**config.mk**
```make
export PLATFORM = ihp-sg13g2
export DESIGN_NAME = uart_word_tx_flat
export DESIGN_NICKNAME = d
export VERILOG_FILES = /design/src/rtl/uart_pkg.sv /design/src/rtl/uart_word_tx_if.sv /design/src/rtl/word_fifo.sv /design/src/rtl/uart_word_tx.sv /design/src/flat_wrapper.sv
export SDC_FILE = /design/constraint.sdc
export NUM_CORES = 1
export LEC_CHECK = 0
export ABC_CLOCK_PERIOD_IN_PS = 3000
export BUFFER_PORTS_ARGS = -buffer_cell sg13g2_buf_2
export CAP_MARGIN = 30
export CORE_ASPECT_RATIO = 1.4
export CORE_MARGIN = 20
export CORE_UTILIZATION = 55
export DETAILED_ROUTE_END_ITERATION = 6
export GPL_TIMING_DRIVEN = 0
export MAX_ROUTING_LAYER = Metal4
export PLACE_DENSITY = 0.8
export SYNTH_ARGS = -nofsm -noshare
export SYNTH_HDL_FRONTEND = slang
export SYNTH_SLANG_ARGS = --single-unit
```
**constraint.sdc**
```tcl
create_clock -name clk -period 3 [get_ports clk]
set_input_delay 0.6 -clock clk [delete_from_list [all_inputs] [get_ports clk]]
set_output_delay 0.6 -clock clk [all_outputs]
set_load 0.02 [all_outputs]
```
**src/rtl/uart_pkg.sv**
```systemverilog
// uart_pkg: shared FSM state encoding, bit-timing helper and frame constants
// for the uart_word_tx block. Optional macro: UART_WORD_TX_PARITY_EN adds the
// PARITY state and lengthens each frame to 11 bit times.
package uart_pkg;

  localparam int DATA_BITS = 8;

`ifdef UART_WORD_TX_PARITY_EN
  localparam int FRAME_BITS = 11;
  typedef enum logic [2:0] {IDLE, START, DATA, PARITY, STOP} state_t;
`else
  localparam int FRAME_BITS = 10;
  typedef enum logic [1:0] {IDLE, START, DATA, STOP} state_t;
`endif

  // Clock cycles per serial bit; integer truncation is intentional.
  function automatic int cycles_per_bit(input int clk_freq, input int bit_rate);
    return clk_freq / bit_rate;
  endfunction

endpackage

```
**src/rtl/uart_word_tx_if.sv**
```systemverilog
// uart_word_tx_if: word-write handshake plus status and serial line.
// Ports: write/write_data in, write_response/full/busy/tx out (slave view).
// master = word producer, slave = uart_word_tx.
interface uart_word_tx_if;
  logic        write;
  logic [31:0] write_data;
  logic        write_response;
  logic        full;
  logic        busy;
  logic        tx;

  modport master (output write, output write_data,
                  input write_response, input full, input busy, input tx);
  modport slave  (input write, input write_data,
                  output write_response, output full, output busy, output tx);
endinterface

```
**src/rtl/word_fifo.sv**
```systemverilog
// word_fifo: circular word FIFO, pointers wrap modulo DEPTH (power of two).
// Ports: clk, reset (sync active-low), push/din, pop/dout (show-ahead), full, empty.
// Push while full and pop while empty are ignored.
module word_fifo #(
  parameter int DEPTH = 4,
  parameter int WIDTH = 32
) (
  input  logic             clk,
  input  logic             reset,
  input  logic             push,
  input  logic             pop,
  input  logic [WIDTH-1:0] din,
  output logic [WIDTH-1:0] dout,
  output logic             full,
  output logic             empty
);

  localparam int AW = $clog2(DEPTH);
  localparam logic [AW:0] FULL_CNT = DEPTH[AW:0];

  logic [WIDTH-1:0] mem [DEPTH];
  logic [AW-1:0]    wr_ptr;
  logic [AW-1:0]    rd_ptr;
  logic [AW:0]      count;
  logic             do_push;
  logic             do_pop;

  assign do_push = push && !full;
  assign do_pop  = pop && !empty;

  always_ff @(posedge clk) begin
    if (!reset) begin
      wr_ptr <= '0;
      rd_ptr <= '0;
      count  <= '0;
    end else begin
      if (do_push) wr_ptr <= wr_ptr + 1'b1;
      if (do_pop)  rd_ptr <= rd_ptr + 1'b1;
      // Simultaneous push and pop leave the occupancy unchanged.
      case ({do_push, do_pop})
        2'b10:   count <= count + 1'b1;
        2'b01:   count <= count - 1'b1;
        default: ;
      endcase
    end
  end

  always_ff @(posedge clk) begin
    if (do_push) mem[wr_ptr] <= din;
  end

  assign dout  = mem[rd_ptr];
  assign full  = (count == FULL_CNT);
  assign empty = (count == '0);

endmodule

```
**src/rtl/uart_word_tx.sv**
```systemverilog
// uart_word_tx: buffers 32-bit words and sends each as WORD_SIZE_BY 8N1 frames, LSB byte first.
// Ports: clk, reset (sync active-low), bus (uart_word_tx_if.slave: write, write_data,
// write_response, full, busy, tx). Optional macro: UART_WORD_TX_PARITY_EN (even parity bit).
module uart_word_tx
  import uart_pkg::*;
#(
  parameter int CLK_FREQ     = 25000000,
  parameter int BIT_RATE     = 9600,
  parameter int WORD_SIZE_BY = 4,
  parameter int FIFO_DEPTH   = 4
) (
  input  logic          clk,
  input  logic          reset,
  uart_word_tx_if.slave bus
);

  localparam int CPB = cycles_per_bit(CLK_FREQ, BIT_RATE);
  localparam int CW  = (CPB > 1) ? $clog2(CPB) : 1;
  localparam int WW  = WORD_SIZE_BY * 8;
  localparam int BW  = (WORD_SIZE_BY > 1) ? $clog2(WORD_SIZE_BY) : 1;
  localparam logic [CW-1:0] LAST_CYC  = CW'(CPB - 1);
  localparam logic [BW-1:0] LAST_BYTE = BW'(WORD_SIZE_BY - 1);

  state_t         state_q, state_d;
  logic [CW-1:0]  cyc_q, cyc_d;
  logic [2:0]     bit_q, bit_d;
  logic [BW-1:0]  byte_q, byte_d;
  logic [WW-1:0]  word_q, word_d;
  logic           tx_q, tx_d;
  logic           busy_q, busy_d;
  logic           resp_q;

  logic           push;
  logic           pop;
  logic           bit_done;
  logic           fifo_full;
  logic           fifo_empty;
  logic [31:0]    fifo_dout;

  // A write seen while full is dropped, even if a pop frees a slot this cycle.
  assign push = bus.write && !fifo_full;

  word_fifo #(
    .DEPTH (FIFO_DEPTH),
    .WIDTH (32)
  ) u_fifo (
    .clk   (clk),
    .reset (reset),
    .push  (push),
    .pop   (pop),
    .din   (bus.write_data),
    .dout  (fifo_dout),
    .full  (fifo_full),
    .empty (fifo_empty)
  );

  assign bit_done = (cyc_q == LAST_CYC);

  always_comb begin
    state_d = state_q;
    cyc_d   = cyc_q;
    bit_d   = bit_q;
    byte_d  = byte_q;
    word_d  = word_q;
    pop     = 1'b0;
    tx_d    = 1'b1;

    if (state_q != IDLE) cyc_d = bit_done ? '0 : cyc_q + 1'b1;

    case (state_q)
      IDLE: begin
        if (!fifo_empty) begin
          pop     = 1'b1;
          word_d  = WW'(fifo_dout);  // zero-extends bytes beyond bit 31
          byte_d  = '0;
          cyc_d   = '0;
          state_d = START;
        end
      end
      START: begin
        tx_d = 1'b0;
        if (bit_done) begin
          bit_d   = '0;
          state_d = DATA;
        end
      end
      DATA: begin
        tx_d = word_q[bit_q];
        if (bit_done) begin
          if (bit_q == 3'd7) begin
`ifdef UART_WORD_TX_PARITY_EN
            state_d = PARITY;
`else
            state_d = STOP;
`endif
          end else begin
            bit_d = bit_q + 1'b1;
          end
        end
      end
`ifdef UART_WORD_TX_PARITY_EN
      PARITY: begin
        tx_d = ^word_q[7:0];
        if (bit_done) state_d = STOP;
      end
`endif
      STOP: begin
        tx_d = 1'b1;
        if (bit_done) begin
          if (byte_q != LAST_BYTE) begin
            byte_d  = byte_q + 1'b1;
            word_d  = word_q >> 8;  // current byte always sits in word_q[7:0]
            state_d = START;
          end else if (!fifo_empty) begin
            pop     = 1'b1;
            word_d  = WW'(fifo_dout);
            byte_d  = '0;
            state_d = START;
          end else begin
            state_d = IDLE;
          end
        end
      end
      default: state_d = IDLE;
    endcase

    busy_d = (state_q != IDLE) || !fifo_empty;
  end

  // tx and busy are registered from the current state, so the line trails the
  // FSM by one cycle: a write at edge N enters START at N+1 and drives tx low at N+2.
  always_ff @(posedge clk) begin
    if (!reset) begin
      state_q <= IDLE;
      cyc_q   <= '0;
      bit_q   <= '0;
      byte_q  <= '0;
      word_q  <= '0;
      tx_q    <= 1'b1;
      busy_q  <= 1'b0;
      resp_q  <= 1'b0;
    end else begin
      state_q <= state_d;
      cyc_q   <= cyc_d;
      bit_q   <= bit_d;
      byte_q  <= byte_d;
      word_q  <= word_d;
      tx_q    <= tx_d;
      busy_q  <= busy_d;
      resp_q  <= push;
    end
  end

  assign bus.write_response = resp_q;
  assign bus.full           = fifo_full;
  assign bus.busy           = busy_q;
  assign bus.tx             = tx_q;

endmodule

```
**src/flat_wrapper.sv**
```systemverilog
// flat-port wrapper written by rule: the top's interface ports become plain ports
module uart_word_tx_flat import uart_pkg::*;
#(
  parameter int CLK_FREQ     = 25000000,
  parameter int BIT_RATE     = 9600,
  parameter int WORD_SIZE_BY = 4,
  parameter int FIFO_DEPTH   = 4
)
  (clk, reset, bus_write, bus_write_data, bus_write_response, bus_full, bus_busy, bus_tx);
  uart_word_tx_if bus_i ();
  input  logic clk;
  input  logic reset;
  input wire logic [$bits(bus_i.write)-1:0] bus_write;
  input wire logic [$bits(bus_i.write_data)-1:0] bus_write_data;
  output wire logic [$bits(bus_i.write_response)-1:0] bus_write_response;
  output wire logic [$bits(bus_i.full)-1:0] bus_full;
  output wire logic [$bits(bus_i.busy)-1:0] bus_busy;
  output wire logic [$bits(bus_i.tx)-1:0] bus_tx;
  assign bus_i.write = bus_write;
  assign bus_i.write_data = bus_write_data;
  assign bus_write_response = bus_i.write_response;
  assign bus_full = bus_i.full;
  assign bus_busy = bus_i.busy;
  assign bus_tx = bus_i.tx;
  uart_word_tx #(.CLK_FREQ(CLK_FREQ), .BIT_RATE(BIT_RATE), .WORD_SIZE_BY(WORD_SIZE_BY), .FIFO_DEPTH(FIFO_DEPTH)) u_core (.clk(clk), .reset(reset), .bus(bus_i));
endmodule
```
==> results.py, run 1 <==
metrics = {
    "hold_path": {
        "hold_path_depth": 2,
        "hold_start": "u_core.word_q[2]",
        "min_path_type": "reg -> reg",
        "hold_path_end": "u_core.word_q[2]",
    },
    "timing": {
        "drv_fanout": 1,
        "finalMaxSlewViolations": 0,
        "fin_tns_setup_ps": 0,
        "setup_violations": 0,
        "hold_violations": 0,
        "fin_crit_sh": 0.640,
        "rsz0062_at_grt": "false",
        "worst_pin_slew_ps": 467,
        "slew_headroom": 0.814,
        "clock_skew_ps": 6.30,
        "min_period_ps": 1920,
        "max_freq_mhz": 521,
    },
    "global_routing": {
        "grt_pass1_vias": 6457,
        "gr-total-overflow": 0,
        "antenna_found_initial": 0,
        "grt.busiest_layer": "Metal2",
        "grt_use_metal4": 0.00375,
        "grt_pass1_wl_um": 45300,
        "grt_max_degree": 17,
        "grt_use_metal3": 0.112,
        "grtUsagemetal2": 0.239,
        "grt_use_total": 0.118,
    },
    "flow_run": {
        "cap_violations": 0,
    },
    "logic_synthesis": {
        "synth_top_area_cell": "dfrbpq_1",
        "post_synth_instance_area_sq_mm": 0.0167,
        "synth-xor-area-share": 0.00347,
        "synth_top_area_share": 0.559,
        "yosys_warnings": 1,
        "synth_seq_cells": 191,
        "synth_compound_area_frac": 0.0802,
        "synth.distinct_cells": 34,
        "synth_comb_area_leader": "multiplexers",
        "synthMuxAreaShare": 0.217,
        "syn_inst": 726,
        "synth_area_leaders": "dfrbpq_1, mux2_1, mux4_1, a21oi_1, o21ai_1",
        "yosys.area_share.simple": 0.0822,
        "ys.flop_type": "dfrbpq_1",
        "postSynthAreaPerCell_sq_um": 23.0,
        "yosysSeqAreaShare": 0.559,
    },
    "setup_path": {
        "crit_family": "buffers and inverters",
        "crit_arrival_ps": 2170,
        "reg2reg_depth": 9,
        "r2r_end": "u_core.u_fifo.mem[0][31]",
        "crit_chain": "buf_8 -> buf_1 -> nand2b_1 -> o21ai_1 -> buf_2 -> nor3_2 -> buf_8 -> buf_1 -> mux2_1",
        "cp_data_required_time_ps": 3250,
        "path_max_fanout": 8,
        "ff2ff_setup_slack_ps": 1080,
        "cp_num_buf_inv": 5,
        "critPathCaptureType": "register",
        "path_class": "reg -> reg",
        "crit_slowest_cell": "nor3_2",
        "crit_path_start_kind": "register",
        "regToRegStartpoint": "u_core.u_fifo.count[0]",
        "max_stage_delay_ps": 370,
    },
    "die": {
        "pin_count": 39,
        "dieArea_sq_mm": 0.0462,
        "start_util": 0.568,
        "taps": 0,
        "dieHeight_um": 246,
        "die_w_um": 187,
        "num_rows": 53,
        "core_sq_mm": 0.0294,
    },
    "placement": {
        "io_buffers": 36,
        "hpwl_um": 21700,
        "gp_congestion": 0.600,
        "dpl_cell_area_sq_mm": 0.0188,
    },
    "clocking": {
        "cts_buffers": 49,
        "cts.clk_slew.worst_paths_ps": 30,
        "ctsResizeCount": 0,
        "cts_setup_buffers": 0,
        "cts_tree": "done",
        "clk_path_buf_depth": 3,
        "cts_hold_buf": 0,
        "cts.root.buffer_cell": "buf_8",
        "clk_latency_ps": 370,
        "cts_max_level": 5,
        "clock-sinks": 191,
    },
    "route": {
        "dr.pass1.iters": 4,
        "via_count": 6245,
        "ant_nets": 0,
        "wire_per_inst_um": 27.8,
        "drt-metal2-wl_um": 17000,
        "wl_metal3_um": 11100,
        "drc_errors": 0,
        "dr.first_iter.drc_count": 425,
        "wl_metal4_um": 1030,
        "vias_per_cell": 5.96,
        "routed_wl_um": 29200,
    },
    "status": {
        "violations": "fanout limit",
        "run_status": "finished with violations",
    },
    "cells_and_area": {
        "layout_common_cells": "dfrbpq_1, tiehi, mux2_1",
        "drive_above_1_share": 0.134,
        "nets": 1084,
        "antenna_cells": 0,
        "fin_area_sq_mm": 0.0203,
        "fillers": 1254,
        "areaGrowthSynthToFinish_pct": 21.2,
    },
    "power_and_ir_drop": {
        "p_per_area_mw_per_mm2": 451,
        "power_leakage_nw": 725,
        "vdd_ir_drop_max_uv": 6350,
        "power.total_w": 0.00914,
    },
}
[worst max path at each step]
stage	start	to	slack (ps)	depth (start not counted)
final	u_core.u_fifo.count[0]	u_core.u_fifo.mem[0][31]	1080	9
after detailed placement	bus_write	u_core.u_fifo.mem[0][27]	930	7
after global placement	bus_write	u_core.u_fifo.mem[0][3]	1270	6
after global routing	u_core.u_fifo.count[0]	u_core.u_fifo.mem[0][25]	970	9
after floorplan	bus_write	u_core.u_fifo.mem[1][10]	1500	7
after CTS	u_core.u_fifo.count[0]	u_core.u_fifo.mem[0][25]	1080	9
[worst register-to-register path, stage by stage (launching register included)]
cell and delay, ps:
dfrbpq_1 190, buf_8 80, buf_1 150, nand2b_1 140, o21ai_1 70, buf_2 110, nor3_2 370, buf_8 190
buf_1 270, mux2_1 230
[power by group]
group | internal (W) | switching [W] | total [W]
sequential | 0.00448 | 0.000274 | 0.00476
clock | 0.00158 | 0.000776 | 0.00236
combinational | 0.00111 | 0.000913 | 0.00202
total | 0.00717 | 0.00196 | 0.00914
[routing by layer]
metal | share of wire | vias to the layer above
Metal5 | 0 | -
Metal4 | 0.035 | 0
Metal3 | 0.38 | 169
Metal1 | - | 3286
Metal2 | 0.58 | 2790
[cells by family after synthesis]
kind of cell	count (synthesis)
flip-flops	191
AO/OA/AOI/OAI	139
buffers and inverters	81
AND/OR/NAND/NOR	147
XOR/XNOR	4
multiplexers	163
other	1
[per-stage QoR]
step,std cells,util,setup WS (ps),hold slack (ps)
after floorplan,916,-,1500,280
after global placement,952,0.626,1270,292
after detailed placement,998,0.638,926,293
after CTS,1048,0.689,1080,301
after global routing,1048,0.689,967,317
final,1048,0.689,1080,302
[area by class of cell]
| type | instances | area, sq um | area share |
|---|---|---|---|
| sequential | 191 | 9360 | 0.462 |
| buffer | 69 | 884 | 0.0436 |
| timing repair buffer | 82 | 660 | 0.0326 |
| tie | 191 | 1390 | 0.0684 |
| clock buffer | 49 | 1500 | 0.0742 |
| inverter | 12 | 65.3 | 0.00322 |
| multi-input combinational | 453 | 6410 | 0.316 |
| clock inverter | 1 | 5.44 | 0.000268 |
[synthesized netlist by cell type, drive strengths merged, types with 12 or more instances]
| library cell | count |
|---|---|
| and2 | 31 |
| nand2 | 18 |
| dfrbpq | 191 |
| mux4 | 34 |
| nand3 | 23 |
| a21oi | 56 |
| buf | 69 |
| inv | 12 |
| a22oi | 23 |
| nor2 | 25 |
| mux2 | 129 |
| o21ai | 52 |
[state kept, by name, summed over array words and instances, names as in the netlist, named ones only]
signal                     cells
u_core.u_fifo.wr_ptr           2
u_core.u_fifo.count            3
u_core.bit_q                   3
u_core.bus.busy                1
u_core.u_fifo.rd_ptr           2
u_core.byte_q                  2
u_core.cyc_q                  12
u_core.u_fifo.mem            128
u_core.state_q                 2
u_core.bus.write_response      1
u_core.word_q                 32
u_core.bus.tx                  1
Power figures use the tool's default switching activity.
==> run 2, diff against run 1 <==
--- a/config.mk
+++ b/config.mk
@@ -5,7 +5,8 @@
 export SDC_FILE = /design/constraint.sdc
 export NUM_CORES = 1
 export LEC_CHECK = 0
-export ABC_CLOCK_PERIOD_IN_PS = 3000
+export ABC_AREA = 1
+export ABC_CLOCK_PERIOD_IN_PS = 1800
 export BUFFER_PORTS_ARGS = -buffer_cell sg13g2_buf_2
 export CAP_MARGIN = 30
 export CORE_ASPECT_RATIO = 1.4
==> constraint.sdc (replaced) <==
create_clock -name clk -period 1.8 [get_ports clk]
set_input_delay 0.36 -clock clk [delete_from_list [all_inputs] [get_ports clk]]
set_output_delay 0.36 -clock clk [all_outputs]
set_load 0.02 [all_outputs]
==> results.py, run 2 <==
metrics = {
    "die": {
        "dieHeight_um": 243,
        "core_sq_mm": 0.0290,
        "start_util": 0.559,
        "num_rows": 53,
        "taps": 0,
        "dieArea_sq_mm": 0.0450,
        "pin_count": 39,
        "die_w_um": 185,
    },
    "cells_and_area": {
        "nets": 1397,
        "instances_no_fill": 1361,
        "largest_reg_flops": 128,
        "antenna_cells": 0,
        "mostFrequentLayoutCell": "nand2_1",
        "areaGrowthSynthToFinish_pct": 23.2,
        "reg_top3": "u_core.u_fifo.mem (128), u_core.word_q (32), u_core.cyc_q (12)",
        "layout_common_cells": "nand2_1, dfrbpq_1, tiehi",
        "drive_above_1_share": 0.120,
        "fin_area_sq_mm": 0.0200,
        "top_register": "u_core.u_fifo.mem",
    },
    "global_routing": {
        "grt_pass1_wl_um": 56400,
        "grt_use_total": 0.155,
        "grt_pass1_vias": 8104,
        "grt_max_degree": 17,
        "antenna_found_initial": 0,
        "gr-total-overflow": 0,
    },
    "clocking": {
        "cts.root.buffer_cell": "buf_8",
        "cts_hold_buf": 0,
        "cts_buffers": 49,
        "cts_tree": "done",
        "cts_max_level": 5,
        "clock-sinks": 191,
        "clk_latency_ps": 370,
        "clk_path_buf_depth": 3,
        "cts.clk_slew.worst_paths_ps": 30,
    },
    "power_and_ir_drop": {
        "power_frac_seq": 0.538,
        "power_leakage_nw": 683,
        "intPower_w": 0.0121,
        "switching_share": 0.260,
        "p_per_area_mw_per_mm2": 816,
        "p_comb_frac": 0.220,
        "p_clk_frac": 0.242,
        "power_switching_w": 0.00425,
        "vdd_ir_drop_max_uv": 61400,
    },
    "timing": {
        "max_freq_mhz": 609,
        "drv_fanout": 1,
        "timing.final.ws_setup_ps": 159,
        "worst_pin_slew_ps": 286,
        "hold_violations": 0,
        "clock_skew_ps": 3.83,
        "setup_violations": 0,
        "fin_crit_sh": 0.912,
        "min_period_ps": 1640,
        "finalMaxSlewViolations": 0,
        "slew_headroom": 0.886,
        "rsz0062_at_grt": "false",
    },
    "setup_path": {
        "crit_slowest_cell": "dfrbpq_1",
        "regToRegStartpoint": "u_core.state_q[1]",
        "max_stage_delay_ps": 220,
        "cp_data_required_time_ps": 2050,
        "crit_chain": "nor2_2 -> inv_1 -> buf_2 -> buf_1 -> a21oi_1 -> buf_2 -> buf_2 -> buf_4 -> buf_1 -> a22oi_1 -> a21oi_1",
        "path_class": "reg -> reg",
        "path_max_fanout": 8,
        "crit_start": "u_core.state_q[1]",
        "critPathCaptureType": "register",
        "cpMostUsedCell": "buf_2",
        "crit_path_start_kind": "register",
        "crit_arrival_ps": 1890,
    },
    "placement": {
        "place_ws_ps": -6.88,
        "io_buffers": 38,
        "dpl_cell_area_sq_mm": 0.0184,
        "hpwl_um": 27800,
        "gp_congestion": 0.595,
        "placed_cells": 1307,
    },
    "status": {
        "violations": "fanout limit",
        "run_status": "finished with violations",
    },
    "route": {
        "wire_per_inst_um": 26.9,
        "drc_errors": 0,
        "dr.first_iter.drc_count": 617,
        "ant_nets": 0,
        "routed_wl_um": 36600,
        "dr.pass1.iters": 5,
        "via_count": 8215,
        "vias_per_cell": 6.04,
    },
    "logic_synthesis": {
        "synth_top_area_cell": "dfrbpq_1",
        "synth_most_common_cell": "nand2_1",
        "ys.flop_type": "dfrbpq_1",
        "yosys_warnings": 1,
        "yosysSeqAreaShare": 0.577,
        "syn_inst": 1016,
        "synth_top_area_share": 0.577,
        "synth_seq_cells": 191,
        "postSynthAreaPerCell_sq_um": 16.0,
        "synth.distinct_cells": 29,
        "synth_top_cells_by_count": "nand2_1, dfrbpq_1, o21ai_1",
        "synth_area_leaders": "dfrbpq_1, o21ai_1, nand2_1, a21oi_1, a22oi_1",
        "post_synth_instance_area_sq_mm": 0.0162,
    },
    "flow_run": {
        "cap_violations": 0,
    },
    "hold_path": {
        "hold_start": "reset",
        "min_path_type": "in -> reg",
    },
}
[run 2: cell types whose count changed in the layout (fill, tap and decap cells not counted), moves of 32 or more]
| cell | before | now |
|---|---|---|
| o21ai_1 | 52 | 187 |
| inv_1 | 13 | 94 |
| nand2_1 | 17 | 210 |
| mux4_1 | 34 | 0 |
| nor2_1 | 23 | 55 |
| mux2_1 | 129 | 0 |
[run 2: cells by family after synthesis]
kind of cell	after synthesis	share of synthesized area
xor gates and xnor gates	3	0.00268
other	1	0.000447
buffers and inverters	159	0.0691
AOI/OAI and AO/OA	330	0.191
and+or+nand+nor	332	0.160
DFF	191	0.577
[run 2: layout make-up]
cell class,instances,area (sq um)
Tie cell,191,1390
Buffer,63,591
Sequential cell,191,9360
Clock inverter,1,5.44
Clock buffer,49,1500
Timing Repair Buffer,105,860
Multi-Input combinational cell,665,5750
Fill cell,1393,9060
Inverter,96,532
[run 2: what timing repair did]
action	in CTS	in global routing
setup buffers	0	4
pin swaps	0	2
resized for setup	4	13
endpoints found under the setup margin	12	100
[run 2: power by group through the flow]
stage	combinational (W)	clock, W	sequential [W]
after detailed placement	0.00346	0	0.00879
final	0.00360	0.00394	0.00877
after CTS	0.00353	0.00395	0.00876
after global routing	0.00401	0.00412	0.00887
after floorplan	0.00233	0	0.00859
after global placement	0.00315	0	0.00873
[run 2: critical path, delay by kind of cell (launching register included)]
kind,cells,cell delay (ps)
flops,1,220
buf+inv,7,860
compound gates,3,300
simple gates,1,130
[run 2: layer usage]
metal | GRT usage | wire (um) | vias to the layer above
Metal1 | - | - | 4043
Metal2 | 0.300 | 18800 | 3736
Metal3 | 0.152 | 14100 | 436
Metal4 | 0.0127 | 3710 | 0
Metal5 | - | 0 | -
[run 2: per-stage QoR]
stage	hold WS (ps)	setup TNS, ps	util	total power (W)
after floorplan	265	0	-	0.0109
after global placement	278	0	0.618	0.0119
after detailed placement	281	-6.88	0.634	0.0122
after CTS	169	0	0.686	0.0162
after global routing	167	0	0.688	0.0170
final	191	0	0.688	0.0163
[run 2: worst paths after layout]
kind | end | slack (ps) | depth (start not counted)
worst max-delay path | u_core.word_q[10] | 160 | 11
worst min-delay path | u_core.bit_q[2] | 190 | 3
worst max register to register | u_core.word_q[10] | 160 | 11
worst min register to register | u_core.u_fifo.mem[2][15] | 290 | 2
